Note: the PDK is modified. The flow below ran on ASAP7 with modified .lib files, in which the cells' delays, pin capacitances and power were randomly rescaled. The results are therefore not those of the original ASAP7. The other PDK files (.lef, .gds, wire RC) are unchanged.

File: src/rtl/acc_pkg.sv
// rtl/acc_pkg.sv - shared geometry constants, state type and address helper for the Sobel accelerator
package acc_pkg;

    localparam logic [6:0]  IMG_W_WORDS = 7'd88;
    localparam logic [8:0]  IMG_H       = 9'd288;
    localparam logic [15:0] SRC_BASE    = 16'd0;
    localparam logic [15:0] DST_BASE    = 16'd25344;

    typedef enum logic [2:0] {
        IDLE,
        ZERO_ROW,
        LOAD,
        SHIFT_READ,
        COMPUTE,
        WRITE,
        DONE
    } state_t;

    // Word address of (row, col) inside an image region starting at base.
    function automatic logic [15:0] word_addr(input logic [15:0] base, input logic [6:0] w_words,
                                              input logic [8:0] row, input logic [6:0] col);
        return base + 16'(row) * 16'(w_words) + 16'(col);
    endfunction

endpackage

File: src/rtl/sobel_px.sv
// rtl/sobel_px.sv - one Sobel output pixel from a 3x3 neighbourhood, saturated to 8 bits
module sobel_px (
    input  logic [7:0] p00,
    input  logic [7:0] p01,
    input  logic [7:0] p02,
    input  logic [7:0] p10,
    input  logic [7:0] p11,
    input  logic [7:0] p12,
    input  logic [7:0] p20,
    input  logic [7:0] p21,
    input  logic [7:0] p22,
    output logic [7:0] q
);

    logic [9:0]  right_sum, left_sum, bot_sum, top_sum;
    logic [10:0] gx, gy, abs_gx, abs_gy, mag;
    logic        center_unused;

    // The centre tap has zero weight in both kernels.
    assign center_unused = ^p11;

    assign right_sum = {2'b00, p02} + {1'b0, p12, 1'b0} + {2'b00, p22};
    assign left_sum  = {2'b00, p00} + {1'b0, p10, 1'b0} + {2'b00, p20};
    assign bot_sum   = {2'b00, p20} + {1'b0, p21, 1'b0} + {2'b00, p22};
    assign top_sum   = {2'b00, p00} + {1'b0, p01, 1'b0} + {2'b00, p02};

    // Two's complement differences in 11 bits; |G| never exceeds 1020 so the sum fits without wrap.
    assign gx     = {1'b0, right_sum} - {1'b0, left_sum};
    assign gy     = {1'b0, bot_sum} - {1'b0, top_sum};
    assign abs_gx = gx[10] ? (~gx + 11'd1) : gx;
    assign abs_gy = gy[10] ? (~gy + 11'd1) : gy;
    assign mag    = abs_gx + abs_gy;
    assign q      = (mag > 11'd255) ? 8'hFF : mag[7:0];

endmodule

File: src/rtl/acc_sobel.sv
// rtl/acc_sobel.sv - Sobel edge filter over a word-packed image with a 3x3-word sliding window
module acc_sobel
    import acc_pkg::*;
#(
    parameter logic [6:0]  W_WORDS = IMG_W_WORDS,
    parameter logic [8:0]  H_ROWS  = IMG_H,
    parameter logic [15:0] SRC     = SRC_BASE,
    parameter logic [15:0] DST     = DST_BASE
) (
    input  logic        clk,
    input  logic        reset,
    output logic [15:0] addr,
    input  logic [31:0] dataR,
    output logic [31:0] dataW,
    output logic        en,
    output logic        we,
    input  logic        start,
    output logic        finish
);

    localparam logic [6:0] LAST_COL = W_WORDS - 7'd1;
    localparam logic [8:0] LAST_ROW = H_ROWS - 9'd1;

    state_t      state, next_state;
    logic [8:0]  row;
    logic [6:0]  col;
    logic [2:0]  k;
    logic [2:0]  k_prev;
    logic [7:0]  prev_b [3];
    logic [31:0] cur_w  [3];
    logic [31:0] nxt_w  [3];
    logic [47:0] row_v  [3];
    logic [31:0] px_word, masked, result;
    logic [8:0]  src_row;
    logic [6:0]  src_col;

    assign k_prev  = k - 3'd1;
    assign src_row = row - 9'd1 + ((state == LOAD) ? {7'd0, k[2:1]} : {7'd0, k[1:0]});
    assign src_col = (state == LOAD) ? {6'd0, k[0]} : col + 7'd1;

    // Only the top byte of the previous word and the bottom byte of the next word are neighbours.
    for (genvar i = 0; i < 3; i++) begin : g_row
        assign row_v[i] = {nxt_w[i][7:0], cur_w[i], prev_b[i]};
    end

    for (genvar p = 0; p < 4; p++) begin : g_px
        sobel_px u_px (
            .p00(row_v[0][8*p +: 8]), .p01(row_v[0][8*p+8 +: 8]), .p02(row_v[0][8*p+16 +: 8]),
            .p10(row_v[1][8*p +: 8]), .p11(row_v[1][8*p+8 +: 8]), .p12(row_v[1][8*p+16 +: 8]),
            .p20(row_v[2][8*p +: 8]), .p21(row_v[2][8*p+8 +: 8]), .p22(row_v[2][8*p+16 +: 8]),
            .q  (px_word[8*p +: 8])
        );
    end

    // Force the image's left and right border columns to zero.
    always_comb begin
        masked = px_word;
        if (col == 7'd0)     masked[7:0]   = 8'h00;
        if (col == LAST_COL) masked[31:24] = 8'h00;
    end

    // State register.
    always_ff @(posedge clk) begin
        if (!reset) state <= IDLE;
        else        state <= next_state;
    end

    // Next-state decode and memory request generation.
    always_comb begin
        next_state = state;
        addr       = 16'd0;
        dataW      = 32'd0;
        en         = 1'b0;
        we         = 1'b0;
        finish     = 1'b0;
        case (state)
            IDLE: if (start) next_state = ZERO_ROW;
            ZERO_ROW: begin
                en   = 1'b1;
                we   = 1'b1;
                addr = word_addr(DST, W_WORDS, row, col);
                if (col == LAST_COL) next_state = (row == 9'd0) ? LOAD : DONE;
            end
            LOAD: begin
                if (k < 3'd6) begin
                    en   = 1'b1;
                    addr = word_addr(SRC, W_WORDS, src_row, src_col);
                end else begin
                    next_state = COMPUTE;
                end
            end
            SHIFT_READ: begin
                if (col == LAST_COL || k == 3'd3) begin
                    next_state = COMPUTE;
                end else begin
                    en   = 1'b1;
                    addr = word_addr(SRC, W_WORDS, src_row, src_col);
                end
            end
            COMPUTE: next_state = WRITE;
            WRITE: begin
                en    = 1'b1;
                we    = 1'b1;
                addr  = word_addr(DST, W_WORDS, row, col);
                dataW = result;
                if (col != LAST_COL)            next_state = SHIFT_READ;
                else if (row == LAST_ROW - 9'd1) next_state = ZERO_ROW;
                else                            next_state = LOAD;
            end
            DONE: begin
                finish = 1'b1;
                if (!start) next_state = IDLE;
            end
            default: next_state = IDLE;
        endcase
    end

    // Row/word counters, read-capture sequencing and the sliding window.
    always_ff @(posedge clk) begin
        if (!reset || state == IDLE) begin
            row    <= 9'd0;
            col    <= 7'd0;
            k      <= 3'd0;
            result <= 32'd0;
            for (int i = 0; i < 3; i++) begin
                prev_b[i] <= 8'd0;
                cur_w[i]  <= 32'd0;
                nxt_w[i]  <= 32'd0;
            end
        end else begin
            case (state)
                ZERO_ROW: begin
                    if (col == LAST_COL) begin
                        col <= 7'd0;
                        k   <= 3'd0;
                        if (row == 9'd0) row <= 9'd1;
                    end else begin
                        col <= col + 7'd1;
                    end
                end
                LOAD: begin
                    k <= k + 3'd1;
                    if (k != 3'd0) begin
                        if (k_prev[0]) nxt_w[k_prev[2:1]] <= dataR;
                        else           cur_w[k_prev[2:1]] <= dataR;
                    end
                end
                SHIFT_READ: begin
                    if (col != LAST_COL) begin
                        k <= k + 3'd1;
                        if (k != 3'd0) nxt_w[k_prev[1:0]] <= dataR;
                    end
                end
                COMPUTE: begin
                    result <= masked;
                    k      <= 3'd0;
                end
                WRITE: begin
                    k <= 3'd0;
                    if (col != LAST_COL) begin
                        col <= col + 7'd1;
                        for (int i = 0; i < 3; i++) begin
                            prev_b[i] <= cur_w[i][31:24];
                            cur_w[i]  <= nxt_w[i];
                            nxt_w[i]  <= 32'd0;
                        end
                    end else begin
                        col <= 7'd0;
                        row <= row + 9'd1;
                        for (int i = 0; i < 3; i++) begin
                            prev_b[i] <= 8'd0;
                            cur_w[i]  <= 32'd0;
                            nxt_w[i]  <= 32'd0;
                        end
                    end
                end
                default: ;
            endcase
        end
    end

endmodule

File: config.mk
export PLATFORM = asap7
export DESIGN_NAME = acc_sobel
export DESIGN_NICKNAME = d
export VERILOG_FILES = /design/src/rtl/acc_pkg.sv /design/src/rtl/sobel_px.sv /design/src/rtl/acc_sobel.sv
export SDC_FILE = /design/constraint.sdc
export NUM_CORES = 1
export LEC_CHECK = 0
export BC_NLDM_LIB_FILES = /design/modified/asap7sc7p5t_AO_RVT_FF_nldm_211120.lib /design/modified/asap7sc7p5t_INVBUF_RVT_FF_nldm_220122.lib /design/modified/asap7sc7p5t_OA_RVT_FF_nldm_211120.lib /design/modified/asap7sc7p5t_SIMPLE_RVT_FF_nldm_211120.lib /design/modified/asap7sc7p5t_SEQ_RVT_FF_nldm_220123.lib
export BUFFER_PORTS_ARGS = -buffer_cell BUFx4_ASAP7_75t_R
export CELL_PAD_IN_SITES_DETAIL_PLACEMENT = 1
export CELL_PAD_IN_SITES_GLOBAL_PLACEMENT = 1
export CORE_MARGIN = 3
export CORE_UTILIZATION = 47
export CORNER = BC
export CTS_BUF_LIST = BUFx4_ASAP7_75t_R
export DETAILED_ROUTE_END_ITERATION = 10
export PLACE_DENSITY_LB_ADDON = 0.1
export RECOVER_POWER = 25
export SYNTH_ARGS = -nofsm -noshare
export SYNTH_HDL_FRONTEND = slang
export SYNTH_SLANG_ARGS = --single-unit
File: constraint.sdc
# times in ps, capacitances in fF
create_clock -name clk -period 890 [get_ports clk]
set_input_delay 44.5 -clock clk [delete_from_list [all_inputs] [get_ports clk]]
set_output_delay 44.5 -clock clk [all_outputs]
set_load 0.5 [all_outputs]
File: asap7_excerpts/config.mk
# Some lines of asap7/config.mk
# The design's config.mk overrides what is set with ?=.
export DONT_USE_CELLS          = *x1p*_ASAP7* *xp*_ASAP7*
export DONT_USE_CELLS          += SDF* ICG*
export MIN_ROUTING_LAYER       ?= M2
export MIN_CLK_ROUTING_LAYER   ?= M4
export MAX_ROUTING_LAYER       ?= M7
File: asap7_excerpts/tech.lef
# Some lines of asap7/lef/asap7_tech_1x_201209.lef
LAYER M1
  TYPE ROUTING ;
  DIRECTION VERTICAL ;
  PITCH 0.036 ;
  WIDTH 0.018 ;
END M1
LAYER M2
  TYPE ROUTING ;
  DIRECTION HORIZONTAL ;
  WIDTH 0.018 ;
  PITCH 0.045 0.036 ;
END M2
LAYER M3
  TYPE ROUTING ;
  DIRECTION VERTICAL ;
  PITCH 0.036 ;
  WIDTH 0.018 ;
END M3
LAYER M4
  TYPE ROUTING ;
  DIRECTION HORIZONTAL ;
  PITCH 0.048 ;
  WIDTH 0.024 ;
END M4
LAYER M5
  TYPE ROUTING ;
  DIRECTION VERTICAL ;
  PITCH 0.048 ;
  WIDTH 0.024 ;
END M5
LAYER M6
  TYPE ROUTING ;
  DIRECTION HORIZONTAL ;
  PITCH 0.064 ;
  WIDTH 0.032 ;
END M6
LAYER M7
  TYPE ROUTING ;
  DIRECTION VERTICAL ;
  PITCH 0.064 ;
  WIDTH 0.032 ;
  TYPE ROUTING ;
  DIRECTION VERTICAL ;
END M7
# Some lines of asap7/lef/asap7sc7p5t_28_R_1x_220121a.lef
SITE asap7sc7p5t
  CLASS CORE ;
  SIZE 0.054 BY 0.270 ;
END asap7sc7p5t
File: asap7_excerpts/setRC.tcl
# Some lines of asap7/setRC.tcl
# kohm/um and fF/um, for estimates until the routed wires are extracted.
set_layer_rc -layer M2 -resistance 4.62311E-02 -capacitance 1.84542E-01
set_layer_rc -layer M3 -resistance 3.63251E-02 -capacitance 1.53955E-01
set_layer_rc -layer M4 -resistance 2.03083E-02 -capacitance 1.89434E-01
set_layer_rc -layer M5 -resistance 1.93005E-02 -capacitance 1.71593E-01
set_layer_rc -layer M6 -resistance 1.18619E-02 -capacitance 1.76146E-01
set_layer_rc -layer M7 -resistance 1.25311E-02 -capacitance 1.47030E-01
set_wire_rc -signal -resistance 3.23151E-02 -capacitance 1.73323E-01
set_wire_rc -clock -resistance 5.13971E-02 -capacitance 1.44549E-01
File: asap7_excerpts/modified/cells.lib
/* modified .lib: these are not the original PDK's values */
/* An excerpt, not the whole library; the values are the modified ones that the flow read. It holds,
   for a selection of cell families, the type with the most total area after synthesis of run 1.
   Some cells of the worst setup path after layout of run 1 are included. Delay tables are given for
   some arcs of that path, cut to the rows and columns near its slews and loads. Of an arc's
   conditions, only those that set its delay on the path are kept. The other tables are samples, cut
   to their first index points. Units and nominal conditions, the same in each file, are given once.
   Everything else is left out. */
/* /design/modified/asap7sc7p5t_AO_RVT_FF_nldm_211120.lib (modified) */
library (asap7sc7p5t_AO_RVT_FF_nldm_211120) {
  delay_model : table_lookup;
  capacitive_load_unit (1,ff);
  leakage_power_unit : "1pW";
  time_unit : "1ps";
  voltage_unit : "1V";
  input_threshold_pct_fall : 50;
  input_threshold_pct_rise : 50;
  nom_voltage : 0.77;
  output_threshold_pct_fall : 50;
  output_threshold_pct_rise : 50;
  slew_lower_threshold_pct_fall : 10;
  slew_lower_threshold_pct_rise : 10;
  slew_upper_threshold_pct_fall : 90;
  slew_upper_threshold_pct_rise : 90;
  lu_table_template (delay_template_7x7_x1) {
    variable_1 : input_net_transition;
    variable_2 : total_output_net_capacitance;
  }
  cell (AO21x1_ASAP7_75t_R) {
    area : 0.08748;
    leakage_power () {
      value : 64.7919;
    }
    pin (Y) {
      direction : output;
      function : "(A1 * A2) + (B)";
      timing () {
        related_pin : "B";
        timing_sense : positive_unate;
        timing_type : combinational;
        when : "(!A1 * A2)";
        cell_rise (delay_template_7x7_x1) {
          index_1 ("5, 10");
          index_2 ("1.44, 2.88");
          values ( \
            "17.344, 22.7899", \
            "19.3744, 24.8374" \
          );
        }
      }
    }
    pin (A1) {
      direction : input;
      capacitance : 0.75021;
    }
    pin (A2) {
      direction : input;
      capacitance : 0.767349;
    }
    pin (B) {
      direction : input;
      capacitance : 0.7677;
    }
  }
}
/* /design/modified/asap7sc7p5t_INVBUF_RVT_FF_nldm_220122.lib (modified) */
library (asap7sc7p5t_INVBUF_RVT_FF_nldm_211120) {
  lu_table_template (delay_template_7x7_x1) {
    variable_1 : input_net_transition;
    variable_2 : total_output_net_capacitance;
  }
  cell (BUFx2_ASAP7_75t_R) {
    area : 0.0729;
    leakage_power () {
      value : 65.2339;
    }
    pin (Y) {
      direction : output;
      function : "A";
      timing () {
        related_pin : "A";
        timing_sense : positive_unate;
        timing_type : combinational;
        cell_rise (delay_template_7x7_x1) {
          index_1 ("5, 10, 20");
          index_2 ("1.44, 2.88, 5.76");
          values ( \
            "13.8596, 16.3575, 20.7867", \
            "15.525, 18.0165, 22.4483", \
            "18.4763, 20.9522, 25.3729" \
          );
        }
      }
    }
    pin (A) {
      direction : input;
      capacitance : 0.779007;
    }
  }
  cell (INVx1_ASAP7_75t_R) {
    area : 0.04374;
    leakage_power () {
      value : 32.9424;
    }
    pin (Y) {
      direction : output;
      function : "!A";
      timing () {
        related_pin : "A";
        timing_sense : negative_unate;
        timing_type : combinational;
        cell_rise (delay_template_7x7_x1) {
          index_1 ("20, 40, 80");
          index_2 ("0.72, 1.44, 2.88");
          values ( \
            "7.90457, 10.5147, 14.6276", \
            "10.5402, 14.0014, 19.511", \
            "14.1668, 18.9191, 26.2635" \
          );
        }
      }
    }
    pin (A) {
      direction : input;
      capacitance : 0.909342;
    }
  }
}
/* /design/modified/asap7sc7p5t_OA_RVT_FF_nldm_211120.lib (modified) */
library (asap7sc7p5t_OA_RVT_FF_nldm_211120) {
  lu_table_template (delay_template_7x7_x1) {
    variable_1 : input_net_transition;
    variable_2 : total_output_net_capacitance;
  }
  cell (OA211x2_ASAP7_75t_R) {
    area : 0.11664;
    pin (Y) {
      direction : output;
      function : "(A1 * B * C) + (A2 * B * C)";
      timing () {
        related_pin : "A1";
        timing_sense : positive_unate;
        timing_type : combinational;
        cell_rise (delay_template_7x7_x1) {
          index_1 ("20, 40, 80");
          index_2 ("1.44, 2.88, 5.76");
          values ( \
            "23.9823, 26.896, 31.7604", \
            "28.5614, 31.5156, 36.4379", \
            "34.6437, 37.6052, 42.5083" \
          );
        }
      }
    }
    pin (A1) {
      direction : input;
      capacitance : 0.622341;
    }
    pin (A2) {
      direction : input;
      capacitance : 0.655982;
    }
    pin (B) {
      direction : input;
      capacitance : 0.50257;
    }
    pin (C) {
      direction : input;
      capacitance : 0.51435;
    }
  }
  cell (OA21x2_ASAP7_75t_R) {
    area : 0.10206;
    leakage_power () {
      value : 121.945;
    }
    pin (Y) {
      direction : output;
      function : "(A1 * B) + (A2 * B)";
    }
    pin (A1) {
      direction : input;
      capacitance : 0.711111;
    }
    pin (A2) {
      direction : input;
      capacitance : 0.745763;
    }
    pin (B) {
      direction : input;
      capacitance : 0.731769;
    }
  }
}
/* /design/modified/asap7sc7p5t_SIMPLE_RVT_FF_nldm_211120.lib (modified) */
library (asap7sc7p5t_SIMPLE_RVT_FF_nldm_250407) {
  lu_table_template (delay_template_7x7) {
    variable_1 : input_net_transition;
    variable_2 : total_output_net_capacitance;
  }
  power_lut_template (power_template_7x7) {
    variable_1 : input_transition_time;
    variable_2 : total_output_net_capacitance;
  }
  cell (AND2x2_ASAP7_75t_R) {
    area : 0.08748;
    pin (Y) {
      direction : output;
      function : "(A * B)";
      timing () {
        related_pin : "B";
        timing_sense : positive_unate;
        timing_type : combinational;
        cell_fall (delay_template_7x7) {
          index_1 ("10, 20, 40, 80");
          index_2 ("2.88, 5.76, 11.52");
          values ( \
            "27.0786, 32.891, 43.4942", \
            "31.9165, 37.7544, 48.3447", \
            "39.4419, 45.4272, 56.1366", \
            "50.058, 56.3551, 67.1972" \
          );
        }
      }
    }
    pin (A) {
      direction : input;
      capacitance : 0.593803;
    }
    pin (B) {
      direction : input;
      capacitance : 0.605862;
    }
  }
  cell (AND3x1_ASAP7_75t_R) {
    area : 0.08748;
    cell_leakage_power : 55.4548;
    leakage_power () {
      value : 55.4548;
    }
    pin (Y) {
      direction : output;
      function : "(A * B * C)";
    }
    pin (A) {
      direction : input;
      capacitance : 0.685988;
    }
    pin (B) {
      direction : input;
      capacitance : 0.643069;
    }
    pin (C) {
      direction : input;
      capacitance : 0.677688;
    }
  }
  cell (FAx1_ASAP7_75t_R) {
    area : 0.20412;
    cell_leakage_power : 138.159;
    leakage_power () {
      value : 138.159;
    }
    pin (CON) {
      direction : output;
      function : "(!A * !B) + (!A * !CI) + (!B * !CI)";
      timing () {
        related_pin : "CI";
        timing_sense : negative_unate;
        timing_type : combinational;
        when : "(!A * B)";
        cell_rise (delay_template_7x7) {
          index_1 ("10, 20");
          index_2 ("1.44, 2.88, 5.76");
          values ( \
            "18.2433, 25.6401, 40.1734", \
            "21.2155, 28.62, 43.2064" \
          );
        }
      }
      internal_power () {
        related_pin : "CI";
        rise_power (power_template_7x7) {
          index_1 ("5, 10, 20");
          index_2 ("0.72, 1.44");
          values ( \
            "0.55252, 0.556325", \
            "0.544389, 0.550356", \
            "0.531595, 0.540298" \
          );
        }
      }
    }
    pin (SN) {
      direction : output;
      function : "(A * B * !CI) + (A * !B * CI) + (!A * B * CI) + (!A * !B * !CI)";
    }
    pin (A) {
      direction : input;
      capacitance : 2.22718;
    }
    pin (B) {
      direction : input;
      capacitance : 2.44376;
    }
    pin (CI) {
      direction : input;
      capacitance : 1.79991;
    }
  }
  cell (NAND2x1_ASAP7_75t_R) {
    area : 0.08748;
    cell_leakage_power : 53.3066;
    leakage_power () {
      value : 53.3066;
    }
    pin (Y) {
      direction : output;
      function : "(!A) + (!B)";
    }
    pin (A) {
      direction : input;
      capacitance : 1.39188;
    }
    pin (B) {
      direction : input;
      capacitance : 1.39391;
    }
  }
  cell (NAND3x2_ASAP7_75t_R) {
    area : 0.2916;
    pin (Y) {
      direction : output;
      function : "(!A) + (!B) + (!C)";
      timing () {
        related_pin : "C";
        timing_sense : negative_unate;
        timing_type : combinational;
        cell_rise (delay_template_7x7) {
          index_1 ("20, 40, 80");
          index_2 ("5.76, 11.52, 23.04");
          values ( \
            "33.8551, 45.9067, 69.575", \
            "44.0782, 56.5682, 80.2776", \
            "59.5971, 75.5894, 101.723" \
          );
        }
      }
    }
    pin (A) {
      direction : input;
      capacitance : 3.72952;
    }
    pin (B) {
      direction : input;
      capacitance : 3.63901;
    }
    pin (C) {
      direction : input;
      capacitance : 3.37632;
    }
  }
  cell (NOR2x1_ASAP7_75t_R) {
    area : 0.08748;
    cell_leakage_power : 47.2491;
    leakage_power () {
      value : 47.2491;
    }
    pin (Y) {
      direction : output;
      function : "(!A * !B)";
      timing () {
        related_pin : "A";
        timing_sense : negative_unate;
        timing_type : combinational;
        cell_rise (delay_template_7x7) {
          index_1 ("5, 10");
          index_2 ("0.72, 1.44");
          values ( \
            "5.97205, 7.63477", \
            "7.04476, 8.76055" \
          );
        }
      }
    }
    pin (A) {
      direction : input;
      capacitance : 1.29643;
    }
    pin (B) {
      direction : input;
      capacitance : 1.31399;
    }
  }
  cell (OR2x2_ASAP7_75t_R) {
    area : 0.08748;
    cell_leakage_power : 106.799;
    leakage_power () {
      value : 106.799;
    }
    pin (Y) {
      direction : output;
      function : "(A) + (B)";
      timing () {
        related_pin : "A";
        timing_sense : positive_unate;
        timing_type : combinational;
        cell_rise (delay_template_7x7) {
          index_1 ("5, 10");
          index_2 ("1.44, 2.88, 5.76");
          values ( \
            "12.8553, 14.9751, 18.712", \
            "14.26, 16.3742, 20.1181" \
          );
        }
      }
    }
    pin (A) {
      direction : input;
      capacitance : 0.591343;
    }
    pin (B) {
      direction : input;
      capacitance : 0.589203;
    }
  }
  cell (XNOR2x2_ASAP7_75t_R) {
    area : 0.16038;
    cell_leakage_power : 202.218;
    leakage_power () {
      value : 202.218;
    }
    pin (Y) {
      direction : output;
      function : "(A * B) + (!A * !B)";
      internal_power () {
        related_pin : "B";
        rise_power (power_template_7x7) {
          index_1 ("5, 10, 20");
          index_2 ("1.44, 2.88");
          values ( \
            "1.65283, 1.67891", \
            "1.63704, 1.66156", \
            "1.62746, 1.65248" \
          );
        }
      }
    }
    pin (A) {
      direction : input;
      capacitance : 1.51514;
    }
    pin (B) {
      direction : input;
      capacitance : 1.42008;
    }
  }
  cell (XOR2x2_ASAP7_75t_R) {
    area : 0.16038;
    pin (Y) {
      direction : output;
      function : "(A * !B) + (!A * B)";
      timing () {
        related_pin : "B";
        timing_sense : positive_unate;
        timing_type : combinational;
        when : "!A";
        cell_fall (delay_template_7x7) {
          index_1 ("40, 80, 160");
          index_2 ("1.44, 2.88");
          values ( \
            "32.2445, 35.4814", \
            "39.4611, 42.8623", \
            "50.2631, 53.9329" \
          );
        }
      }
    }
    pin (A) {
      direction : input;
      capacitance : 1.39416;
    }
    pin (B) {
      direction : input;
      capacitance : 1.51444;
    }
  }
}
/* /design/modified/asap7sc7p5t_SEQ_RVT_FF_nldm_220123.lib (modified) */
library (asap7sc7p5t_SEQ_RVT_FF_nldm_220123) {
  lu_table_template (delay_template_7x7) {
    variable_1 : input_net_transition;
    variable_2 : total_output_net_capacitance;
  }
  power_lut_template (passive_power_template_7x1) {
    variable_1 : input_transition_time;
  }
  cell (DFFHQNx1_ASAP7_75t_R) {
    area : 0.2916;
    leakage_power () {
      value : 114.53;
    }
    pin (QN) {
      direction : output;
      function : "IQN";
      timing () {
        related_pin : "CLK";
        timing_sense : non_unate;
        timing_type : rising_edge;
        cell_fall (delay_template_7x7) {
          index_1 ("5, 10, 20, 40");
          index_2 ("1.44, 2.88, 5.76");
          values ( \
            "39.01, 45.3064, 54.9638", \
            "40.6756, 46.9736, 56.6299", \
            "43.6361, 49.9273, 59.5868", \
            "47.9102, 54.2, 63.8593" \
          );
        }
      }
    }
    pin (CLK) {
      direction : input;
      capacitance : 0.615972;
      internal_power () {
        when : "(!D * !QN)";
        fall_power (passive_power_template_7x1) {
          index_1 ("5, 10, 20");
          values ( \
            "0.664244, 0.658882, 0.65411" \
          );
        }
      }
    }
    pin (D) {
      direction : input;
      capacitance : 0.733193;
    }
    ff (IQN,IQNN) {
      clocked_on : "CLK";
      next_state : "!D";
    }
  }
}
The following results are with the modified .lib, not the original.
== Word level (Yosys, flattened, before mapping) ==
Memories as Yosys holds them, arrays and structs flattened.
Index checks and enable logic that the tools add are counted.

* Memory bits (writable): 216
* Logic and storage cells: 229
* Bits of input ports: 35
* Bits in registers: 54
* Memories kept: 3
* Output and inout port bits: 51

* Bitwise logic cells: 26
* Equality and inequality tests: 18
* Multiplexer cells: 96
* Magnitude comparators: 5
* Multiply operators: 2
* Reduce and logical (&&, ||, !) cells: 17
* $add $sub $neg: 57

{| class="wikitable"
|+ Memories
! name !! depth !! width !! rd ports !! clocked after Yosys merged registers in !! write ports !! RTL line !! RTL
|-
| cur_w || 3 || 32 || 3 || 0 || 3 || acc_sobel.sv:30 || <nowiki>logic [31:0] cur_w [3];</nowiki>
|-
| nxt_w || 3 || 32 || 3 || 0 || 3 || acc_sobel.sv:31 || <nowiki>logic [31:0] nxt_w [3];</nowiki>
|-
| prev_b || 3 || 8 || 3 || 0 || 3 || acc_sobel.sv:29 || <nowiki>logic [7:0] prev_b [3];</nowiki>
|}

{| class="wikitable"
|+ Operators with widths
! kind !! number
|-
| $mux 32 || 16
|-
| $add 10x8->10 || 14
|-
| $add 8x9->10 || 14
|-
| $mux 8 || 12
|-
| $reduce_or 32->1 || 3
|-
| $add 11x1->11 const B || 8
|-
| $mux 11 || 8
|-
| $not 11->11 || 8
|-
| $sub 10x10->11 || 8
|-
| $pmux 16 s3 || 1
|-
| $add 11x11->11 || 4
|-
| $gt 11x8->1 const B || 4
|-
| $add 16x7->16 || 2
|-
| $mux 1 || 32
|-
| $mux 16 || 2
|-
| $mux 9 || 3
|-
| $mul 9x4->13 const B || 2
|-
| $mux 3 || 8
|-
| $mux 7 || 3
|-
| $pmux 3 s7 || 1
|-
| $or 1x1->1 || 18
|-
| $pmux 9 s2 || 1
|-
| $add 15x16->16 const A || 1
|-
| $ne 2x2->1 const B || 8
|-
| 29 further kinds || 40
|}

== Longest topological paths before layout ==
Gate-level depths: netlist of run 1.
An unclocked memory read counts as a cell.

* Depth in word-level cells: 11
* Mapped depth: 33
* Depth with buffers taken out: 32

== By module ==
From an unflattened synthesis of run 1, not the netlist that was laid out.

* Cell total of the unflattened synthesis: 3352
* Area, all modules: 405.980 um2

{| class="wikitable"
|+ Modules (own cells, without submodules)
! module !! area each (um2) !! times used !! cells each
|-
| acc_sobel || 199.367 || 1 || 1587
|-
| sobel_px (g_px[0].u_px ...) || 51.030 || 3 || 434
|-
| sobel_px (g_px[3].u_px) || 53.523 || 1 || 463
|}

== Least setup slack after synthesis of run 1 ==
No wires, ideal clock.

* Path type: flip-flop to flip-flop
* Start: memory cur_w[2][13]
* End: register result[7]
* Path slack: -62.8 ps
* Cell stages (with the launch flop): 32
* Arrival: 941.2 ps
* Data required time: 878.5 ps
* Path buffers: 2
* Setup time: 11.5 ps
* Clock period less this slack: 952.8 ps
* Cells stage by stage: DFFHQNx1 INVx1 FAx1 XOR2x2 AND2x2 OA211x2 BUFx3 OAI21x1 AO21x1 NAND2x1 XNOR2x2 FAx1 XOR2x2 INVx1 AND4x1 AO211x2 BUFx3 OR2x2 XNOR2x2 FAx1 INVx1 FAx1 AND2x2 AO221x1 OR5x1 MAJx2 MAJx2 AOI21x1 NAND3x1 AO21x2 OR3x1 OA211x2

{| class="wikitable"
|+ RTL lines
! element !! RTL line !! RTL
|-
| start, declared || acc_sobel.sv:30 ||
|-
| end signal, assigned || acc_sobel.sv:155 || <nowiki>result <= masked;</nowiki>
|-
| end, declared || acc_sobel.sv:33 || <nowiki>logic [31:0] px_word, masked, result;</nowiki>
|}

== Cells and area after synthesis of run 1, for the excerpt's cell types ==
{| class="wikitable"
|+ Instances and area
! cell !! number !! total area (um2)
|-
| DFFHQNx1 || 270 || 78.732
|-
| FAx1 || 241 || 49.193
|-
| XNOR2x2 || 246 || 39.453
|-
| INVx1 || 520 || 22.745
|-
| AND3x1 || 259 || 22.657
|-
| AO21x1 || 203 || 17.758
|-
| XOR2x2 || 78 || 12.510
|-
| NOR2x1 || 108 || 9.448
|-
| OA21x2 || 91 || 9.287
|-
| BUFx2 || 123 || 8.967
|-
| AND2x2 || 96 || 8.398
|-
| NAND2x1 || 91 || 7.961
|-
| OR2x2 || 67 || 5.861
|-
| OA211x2 || 46 || 5.365
|-
| NAND3x2 || 1 || 0.292
|-
| other types (33) || 482 || 62.330
|-
| total || 2922 || 360.957
|}

== Cell delays on the worst setup path of the routed design of run 1 ==
Loads are pin plus wire capacitance. Wire resistance can move a delay away from a plain table lookup.

* Path type: flip-flop to flip-flop
* Launch clock arrival: 88.5 ps

{| class="wikitable"
|+ Arcs
! cell !! pins !! edge in and out !! input wire delay (ps) !! input transition (ps) !! load capacitance (fF) !! arc delay (ps) !! output arrival (ps)
|-
| DFFHQNx1 || CLK to QN || rise to fall || 0.0 || 15.9 || 3.76 || 51.5 || 140.0
|-
| FAx1 || B to CON || fall to rise || 0.3 || 32.6 || 3.64 || 37.3 || 177.6
|-
| FAx1 || CON to SN || rise to fall || 0.0 || 56.2 || 1.75 || 20.6 || 198.3
|-
| AND2x2 || B to Y || fall to fall || 0.1 || 37.8 || 2.97 || 38.7 || 237.1
|-
| FAx1 || CI to CON || fall to rise || 0.2 || 18.0 || 2.61 || 26.5 || 263.9
|-
| MAJx2 || C to Y || rise to rise || 0.4 || 47.6 || 0.91 || 22.2 || 286.4
|-
| AO21x1 || B to Y || rise to rise || 0.1 || 8.9 || 1.84 || 20.3 || 306.8
|-
| AND2x2 || B to Y || rise to rise || 0.3 || 22.1 || 1.45 || 28.9 || 336.1
|-
| XNOR2x2 || B to Y || rise to fall || 0.1 || 13.2 || 3.27 || 36.1 || 372.3
|-
| FAx1 || CI to CON || fall to rise || 0.5 || 16.7 || 3.92 || 32.8 || 405.7
|-
| FAx1 || CON to SN || rise to fall || 0.0 || 57.8 || 2.69 || 25.4 || 431.1
|-
| XOR2x2 || B to Y || fall to fall || 0.2 || 54.9 || 2.11 || 36.4 || 467.7
|-
| (+8 left out) || n/a || n/a || n/a || n/a || n/a || n/a || n/a
|-
| XNOR2x1 || B to Y || rise to rise || 0.3 || 14.8 || 1.18 || 20.9 || 698.2
|-
| AOI221x1 || A2 to Y || rise to fall || 0.1 || 24.1 || 2.03 || 29.8 || 728.0
|-
| INVx1 || A to Y || fall to rise || 0.1 || 43.4 || 2.02 || 16.6 || 744.8
|-
| FAx1 || CI to CON || rise to fall || 0.2 || 20.9 || 2.64 || 23.0 || 767.9
|-
| INVx1 || A to Y || fall to rise || 0.1 || 33.8 || 0.81 || 10.1 || 778.1
|-
| MAJx2 || A to Y || rise to rise || 0.1 || 11.8 || 2.25 || 19.5 || 797.7
|-
| AOI221x1 || B2 to Y || rise to fall || 0.2 || 11.3 || 2.09 || 23.5 || 821.4
|-
| OA211x2 || A1 to Y || fall to fall || 0.1 || 45.5 || 0.93 || 30.1 || 851.6
|-
| AO21x1 || B to Y || fall to fall || 0.1 || 10.0 || 0.67 || 22.2 || 873.8
|-
| AO32x1 || B2 to Y || fall to fall || 0.1 || 9.7 || 3.39 || 41.8 || 915.7
|-
| NAND3x2 || C to Y || fall to rise || 0.3 || 30.5 || 6.05 || 39.6 || 955.6
|-
| OA211x2 || A1 to Y || rise to rise || 1.0 || 53.1 || 0.78 || 29.2 || 985.8
|}

* Arrival: 985.8 ps
* Data required time: 966.5 ps
* Path slack: -19.4 ps

The following results are with the modified .lib, not the original.
==> results of run 1 <==
## where the power goes
group	switching [mW]	internal (mW)
clock network	0.204	0.153
logic	0.750	0.934
registers	0.0174	0.441
total	0.971	1.53
## repair_timing
| action | in CTS | in global routing |
|---|---|---|
| pin swaps | 10 | 37 |
| endpoints found under the hold margin | 196 | 2 |
| hold buffers | 81 | 1 |
| endpoints found under the setup margin | 14 | 32 |
| gates resized for setup | 7 | 7 |
| setup buffers | 11 | 38 |
## worst paths after layout
path | from | to | slack (ps) | depth (start not counted)
worst min register to register | prev_b[0][14] | prev_b[0][14] | 48 | 1
worst max register to register | cur_w[0][17] | result[12] | -19 | 29
worst max-delay path | cur_w[0][17] | result[12] | -19 | 29
worst min-delay path | reset | state[0] | 4 | 3
## cell usage after synthesis, types with 35 or more instances
cell type,count
OA211x2,46
AO221x1,114
INVx1,520
AO21x1,203
BUFx2,123
AND2x2,96
XOR2x2,78
DFFHQNx1,270
OR3x1,58
MAJx2,85
FAx1,241
AND3x1,259
OR2x2,67
AOI21x1,35
XNOR2x2,246
OA21x2,91
NAND2x1,91
NOR2x1,108
## cell usage in the layout, fill, tap and decap left out, types with 91 or more instances in the layout
cell / synthesis / layout
OA21x2: 91 / 91
NOR2x1: 108 / 108
FAx1: 241 / 241
XNOR2x2: 246 / 246
AO21x1: 203 / 202
BUFx3: 2 / 119
INVx1: 520 / 521
DFFHQNx1: 270 / 265
AND3x1: 259 / 255
AO221x1: 114 / 112
AND2x2: 96 / 93
BUFx4: 0 / 144
## flip-flops by register name, summed over array words and instances (netlist names)
register / flops
nxt_w: 96
result: 32
k: 3
prev_b: 24
state: 3
row: 9
col: 7
cur_w: 96
## per-layer routing
layer | up-vias | track usage [%] | routed length (um) | share of wire, %
M3 | 1689 | 21.7 | 5050 | 51
M1 | 9652 | - | - | -
M7 | - | 0 | 0 | 0
M4 | 169 | 2.27 | 1120 | 11
M6 | 0 | 0 | 3 | 0.030
M5 | 2 | 1.47 | 200 | 2.0
M2 | 15900 | 23.5 | 3600 | 36
## final cells by class
cell class | count | area, um^2
repair buffers | 297 | 26.1
clock inverters | 11 | 0.656
multi-input cells | 2006 | 251
fillers | 5261 | 361
well taps | 253 | 7.38
clock buffers | 59 | 6.02
flip-flops and latches | 270 | 78.8
inverters | 521 | 22.9
## critical path: cells and delay by family, from the launching register on
| family | cells | cell delay [ps] |
|---|---|---|
| DFF | 1 | 51 |
| AOI/OAI and AO/OA | 11 | 305 |
| adders and majority gates | 6 | 207 |
| buffers and inverters | 3 | 56 |
| and+or+nand+nor | 6 | 176 |
| xor gates and xnor gates | 3 | 93 |
## metrics by stage
stage / area, um^2 / power [mW] / hold WS, ps / setup slack [ps]
after floorplan: 361 / 1.89 / 44.3 / -29.8
after global placement: 376 / 2.03 / 46.6 / -10.4
after detailed placement: 376 / 2.04 / 47.3 / -21.4
after CTS: 389 / 2.44 / 0.264 / -13.1
after global routing: 393 / 2.58 / -2.46 / -42.3
final: 393 / 2.50 / 4.41 / -19.4
## cell families after synthesis
family	after synthesis	synth area share, %
AND/OR/NAND/NOR	742	18.5
adder cells (fa/ha/maj)	326	16.7
AO/OA/AOI/OAI	611	19.6
flip-flops	270	21.8
buffers and inverters	646	8.85
XOR/XNOR	327	14.5
==> impl_metrics.toml, run 1 <==
[outcome]
outcome = "complete, but fails checks"
violations = "max-capacitance violations, max-slew violations, negative setup slack"

[finish]
layout-drive-gt1-share_pct = 35.5
final_core_utilization_pct = 52.1
antenna_cells = 0
layout.nets = 3415
layoutNonFillerInstCount = 3417
syn_to_final_growth_pct = 8.78

[detailed_routing]
drt-vias-per-instance = 8.02
dr.pass1.iters = 7
vias = 27400
drtAntennaViolNets = 0
initialDrtViolationCount = 781
drc_errors = 0
wire_per_inst_um = 2.92
wl_mm = 9.98

[sta]
fin_ws_ps = -19.4
finalMaxSlewViolations = 59
finalSetupViolCount = 8
fin_setup_tns_ps = -132
fin_crit_sh_pct = 102
finalHoldViolCount = 0
rsz0062_at_grt = "yes"
relSlewSlack_pct = -61.3
min_period_ps = 909
finalClockSkew_ps = 7.67
tightest_slew_ps = 516
max_freq_mhz = 1100

[worst_setup_path]
critPathRequiredTime_ps = 966
cp.arrival_ps = 986
cp_max_fo = 9
cpPeakStageDelay_ps = 58
crit_type = "reg2reg"
cp_common_cell = "FAx1"
start_kind = "flip-flop"
end_kind = "flip-flop"
slowest_stage = "FAx1"

[global_routing]
grt_usage_pct = 10.2
grt_overflow = 0
grt_pass1_wl_mm = 14.7
grt_max_degree = 99
grt_pass1_vias = 25300

[logic_synthesis]
syn-num-nets = 3198
ys_seq_elements = 270
ys_async_sr_fraction_pct = 0
syn_avg_cell_area_um2 = 0.124
ys.flop_type = "DFFHQNx1"
synth_warnings = 1
synth_area_leader_cell = "DFFHQNx1"
synth_top_area_share_pct = 21.8
synth_area_leaders = "DFFHQNx1 22%, FAx1 14%, XNOR2x2 11%"
syn-instance-count = 2922
synth_area_um2 = 361
synth_seq_area_share_pct = 21.8
synth_cell_types = 48

[cts]
numClockSinks = 270
clockBufferDepth = 3
cts-buffers-inserted = 43
cts_max_level = 2
clock-root-buffer = "BUFx4"
cts.clk_slew.worst_paths_ps = 19
cts_tree = "done"
clk_latency_ps = 90

[die]
rows = 101
initial_core_util_pct = 47.9
die-width_um = 33.7
dieHeight_um = 33.7
die_area_mm2 = 0.00114
core_um2 = 754
io_pins = 86

[power_and_ir_drop]
power.density_mw_per_mm2 = 6360
max-vdd-ir-drop_uv = 5820
power_leakage_nw = 276

[job]
drv_cap = 1

[placed_design]
dp.cells = 3216
dpl.hpwl_mm = 7.52
gp_congestion = 0.595
port_buffers = 85

[min_path]
hp-class = "in2reg"
Power figures use the tool's default switching activity.
==> run 2: changes to the inputs <==
- clock period: 890 -> 780 ps (I/O delays scaled with it)
The following results are with the modified .lib, not the original.
==> run 2 against run 1 <==
The run still ends with max-capacitance violations, max-slew violations, negative setup slack unresolved. Fmax rose by 2.5%. Non-clock buffer count rose by 205. Die area stayed put. Via count up 2.3%. Total power rose by 24%. Wire length up 0.18%. Worst setup slack got worse by 88 ps. Register-to-register slack worse by 88 ps. Core utilization grew 2.6 points. Final cell count is 6.0% higher. Critical path depth stayed put. Combinational power increased by 29%. Critical endpoint unchanged. Largest power group unchanged. Highest routed layer unchanged.
==> impl_metrics.toml, run 2 (synthesized netlist as in run 1, its figures left out) <==
[placed_design]
pre_cts_ws_ps = -109
dp.cells = 3446
port_buffers = 85
gp_congestion = 0.590
dpl.hpwl_mm = 7.78

[worst_setup_path]
path_delay_family = "compound AO/OA/AOI/OAI gates"
reg2regPathDepth = 29
start_kind = "flip-flop"
cp.arrival_ps = 966
slowest_stage = "FAx1"
cp_max_fo = 8
rrSetupSlack_ps = -107
critPathRequiredTime_ps = 859
cpPeakStageDelay_ps = 58
end_kind = "flip-flop"
reg2reg_from = "cur_w[1][16]"
r2r_end = "result[12]"
cp_common_cell = "FAx1"
worst-path-buf-inv = 3
crit_type = "reg2reg"

[sta]
relSlewSlack_pct = -53.0
max_freq_mhz = 1130
finalClockSkew_ps = 7.66
min_period_ps = 887
finalMaxSlewViolations = 56
tightest_slew_ps = 490
rsz0062_at_grt = "yes"
finalSetupViolCount = 35
finalHoldViolCount = 0
hold-worst-slack_ps = 7.19
fin_ws_ps = -107
fin_crit_sh_pct = 114

[cts]
cts_max_level = 2
cts.clk_slew.worst_paths_ps = 17
clk_latency_ps = 92
numClockSinks = 270
cts_tree = "done"
cts-buffers-inserted = 43
clockBufferDepth = 3
clock-root-buffer = "BUFx4"

[finish]
final_common_cell = "INVx1"
reg.largest.list = "cur_w x96, nxt_w x96, result x32"
layoutNonFillerInstCount = 3623
layout.nets = 3620
n_fill_cell = 5470
layout-drive-gt1-share_pct = 39.6
syn_to_final_growth_pct = 14.2
final_core_utilization_pct = 54.7
final_cell_mix = "517 x INVx1, 329 x BUFx3, 263 x DFFHQNx1"
antenna_cells = 0

[power_and_ir_drop]
total_power_mw = 3.10
power.density_mw_per_mm2 = 7520
max-vdd-ir-drop_uv = 9560
power_leakage_nw = 298

[min_path]
min_from = "reset"
whs_endpoint = "state[1]"
hp-class = "in2reg"
hold-path-cell-count = 4

[global_routing]
grt_usage_pct = 10.2
grt_overflow = 0
grt_pass1_vias = 26500
grt_pass1_wl_mm = 15.0
grt_max_degree = 103

[detailed_routing]
vias = 28000
initialDrtViolationCount = 693
dr.pass1.iters = 4
drtAntennaViolNets = 0
wl_mm = 10.0
drt-vias-per-instance = 7.74
wire_per_inst_um = 2.76
drc_errors = 0

[die]
core_um2 = 754
dieHeight_um = 33.7
die-width_um = 33.7
die_area_mm2 = 0.00114
rows = 101
io_pins = 86
initial_core_util_pct = 47.9

[outcome]
outcome = "complete, but fails checks"
violations = "max-capacitance violations, max-slew violations, negative setup slack"

[job]
drv_cap = 1
[run 2: changes by cell type in the layout (fill, tap and decap cells not counted), sizes merged]
cell	before	now
INV	532	531
BUF	356	563
[run 2: metal layers]
metal / global-route usage, % / share of wire [%] / wire length [um] / vias up
M7: 0 / 0 / 0 / -
M6: 0 / 0.020 / 2 / 0
M5: 1.65 / 2.3 / 228 / 4
M4: 1.92 / 9.8 / 978 / 162
M3: 22.3 / 52 / 5160 / 1529
M2: 23.2 / 36 / 3620 / 16300
M1: - / - / - / 10100
[run 2: tightest hold or removal path, delay by kind of cell]
kind / cells / cell delay (ps)
AND/OR/NAND/NOR: 1 / 19
buffers and inverters: 3 / 52
[run 2: how the worst max path moves through the flow]
stage / from / cells past startpoint / to / slack (ps)
2_1_floorplan: cur_w[2][13] / 31 / result[7] / -140
4_1_cts: cur_w[1][16] / 29 / result[12] / -102
6_report: cur_w[1][16] / 29 / result[12] / -107
5_1_grt: cur_w[1][16] / 29 / result[12] / -137
3_3_place_gp: cur_w[1][16] / 28 / result[12] / -92
3_5_place_dp: cur_w[1][16] / 28 / result[12] / -109
[run 2: area by class of cell]
type                    instances  area (um^2)  share of cell area, %
clock buffers                  61         6.23                   1.51
clock inverters                10        0.642                  0.156
inverters                     521         22.9                   5.56
multi-input cells            2006          252                   61.0
flip-flops and latches        270         78.8                   19.1
well taps                     253         7.38                   1.79
repair buffers                502         44.7                   10.9
[run 2: what timing repair did]
item	4_1_cts	5_1_grt
setup buffers	21	19
hold buffers	67	0
endpoints found under the hold margin	196	0
pin swaps	59	49
resized for setup	17	11
endpoints found under the setup margin	36	36
[run 2: per-stage QoR]
step	TNS [ps]	area [um^2]
finish	-2127	412
global route	-3070	412
CTS	-2223	411
detailed placement	-2173	396
global placement	-1786	396
floorplan	-3294	362
[run 2: power breakdown]
part	internal [mW]	switching (mW)	total, mW
registers	0.502	0.0169	0.519
logic	1.21	0.954	2.16
clock network	0.180	0.237	0.418
total	1.89	1.21	3.10
==> run 3: changes to the inputs <==
- TNS_END_PERCENT: default -> 10
The following results are with the modified .lib, not the original.
==> run 3 against run 2 <==
The flow still finishes with violations (max-capacitance violations, max-slew violations, negative setup slack). Sequential power about the same. Cell area decreased by 0.68%. Fmax decreased by 1.2%. Flip-flop and latch count unchanged. Wire length decreased by 0.57%. Via count decreased by 1.4%. Critical endpoint is now result[13]. Largest cell class unchanged.
==> impl_metrics.toml, run 3 (synthesized netlist as in run 1, its figures left out) <==
[global_routing]
grt_usage_pct = 10.2
grt_pass1_wl_mm = 14.9
grt_max_degree = 105
grt_overflow = 0
grt_pass1_vias = 26600

[sta]
finalMaxSlewViolations = 79
min_period_ps = 898
relSlewSlack_pct = -120
finalHoldViolCount = 0
finalSetupViolCount = 36
max_freq_mhz = 1110
fin_crit_sh_pct = 115
rsz0062_at_grt = "yes"
tightest_slew_ps = 704
fin_ws_ps = -118
finalClockSkew_ps = 8.61

[worst_setup_path]
rrSetupSlack_ps = -118
r2r_end = "result[13]"
critPathRequiredTime_ps = 858
slowest_stage = "FAx1"
crit_cells = 30
end_kind = "flip-flop"
crit_type = "reg2reg"
start_kind = "flip-flop"
cp_common_cell = "FAx1"
reg2regPathDepth = 30
endpoint = "result[13]"
path_delay_family = "compound AO/OA/AOI/OAI gates"
worst-path-buf-inv = 4
crit_start = "cur_w[1][16]"
cp.arrival_ps = 976
cp_max_fo = 8
cpPeakStageDelay_ps = 59
reg2reg_from = "cur_w[1][16]"

[cts]
numClockSinks = 270
cts_max_level = 2
cts_tree = "done"
clockBufferDepth = 3
cts.clk_slew.worst_paths_ps = 17
cts-buffers-inserted = 44
clock-root-buffer = "BUFx4"
clk_latency_ps = 92

[finish]
layoutNonFillerInstCount = 3609
reg.largest.list = "cur_w x96, nxt_w x96, result x32"
final_cell_mix = "527 x INVx1, 310 x BUFx3, 267 x DFFHQNx1"
syn_to_final_growth_pct = 13.4
layout.nets = 3597
final_common_cell = "INVx1"
antenna_cells = 0
final_core_utilization_pct = 54.3
layout-drive-gt1-share_pct = 38.8

[placed_design]
port_buffers = 85
gp_congestion = 0.590
dpl.hpwl_mm = 7.79
pre_cts_ws_ps = -117
dp.cells = 3448

[detailed_routing]
dr.pass1.iters = 4
initialDrtViolationCount = 769
drt-vias-per-instance = 7.66
vias = 27600
wl_mm = 9.94
wire_per_inst_um = 2.75
drc_errors = 0
drtAntennaViolNets = 0

[power_and_ir_drop]
max-vdd-ir-drop_uv = 6500
power_leakage_nw = 296
total_power_mw = 2.80
power.density_mw_per_mm2 = 6840

[outcome]
outcome = "complete, but fails checks"
violations = "max-capacitance violations, max-slew violations, negative setup slack"

[die]
die_area_mm2 = 0.00114
dieHeight_um = 33.7
rows = 101
core_um2 = 754
die-width_um = 33.7
io_pins = 86
initial_core_util_pct = 47.9

[job]
drv_cap = 1

[min_path]
hp-class = "in2reg"
run 3: changes by cell type in the layout (fill, tap and decap cells not counted), moves of 3 or more:
cell | before | now
DFFHQNx2 | 7 | 3
BUFx6f | 10 | 7
INVx1 | 517 | 527
AND3x4 | 5 | 1
BUFx4f | 4 | 0
DFFHQNx1 | 263 | 267
AND2x2 | 89 | 93
BUFx3 | 329 | 310
BUFx4 | 142 | 147
AND2x4 | 8 | 4
run 3: power breakdown:
group          internal [mW]  total [mW]  switching [mW]
clock                  0.186       0.431           0.245
sequential             0.502       0.519          0.0166
combinational           1.01        1.85           0.837
total                   1.70        2.80            1.10
run 3: layer usage:
layer	track usage (%)	wire (um)	part of all wire [%]	vias up
M1	-	-	-	10000
M2	22.8	3580	36	15800
M3	22.5	5160	52	1650
M4	2.23	1010	10	174
M5	1.42	191	1.9	2
M6	0	2	0.020	0
M7	0	0	0	-
run 3: final cells by class:
| type | count | area, um^2 |
|---|---|---|
| tap | 253 | 7.38 |
| clock inverter | 19 | 1.11 |
| sequential | 270 | 78.8 |
| timing repair buffer | 478 | 42.4 |
| fill | 5377 | 344 |
| multi-input combinational | 2006 | 251 |
| clock buffer | 62 | 6.33 |
| inverter | 521 | 22.8 |
run 3: what timing repair did:
action / 4_1_cts / 5_1_grt
pin swaps: 37 / 16
setup buffers: 3 / 5
gates resized for setup: 5 / 2
hold buffers: 71 / 1
endpoints found under the setup margin: 37 / 38
endpoints found under the hold margin: 196 / 1
run 3: worst register-to-register path, delay by kind of cell, from the launching register on:
family                     cells  stage delay [ps]
AOI/OAI and AO/OA             11              302
adders and majority gates      6              193
and+or+nand+nor                6              180
xor gates and xnor gates       3               85
buffers and inverters          4               75
DFF                            1               51
run 3: worst min-delay path by stage:
stage / from / to / slack [ps] / cells past startpoint
2_1_floorplan: reset / state[2] / 39 / 1
3_3_place_gp: prev_b[0][14] / prev_b[0][14] / 47 / 1
3_5_place_dp: prev_b[0][14] / prev_b[0][14] / 47 / 1
4_1_cts: dataR[13] / nxt_w[2][13] / 0.04 / 4
5_1_grt: dataR[14] / nxt_w[2][14] / 0.5 / 4
6_report: dataR[13] / nxt_w[2][13] / 7 / 4
run 3: metrics by stage:
step                area (um^2)  hold WS, ps  TNS (ps)
floorplan                   361         38.8     -3667
global placement            396         46.6     -1897
detailed placement          396         47.0     -2343
CTS                         409       0.0416     -2312
global route                409        0.548     -3407
finish                      409         6.73     -2405
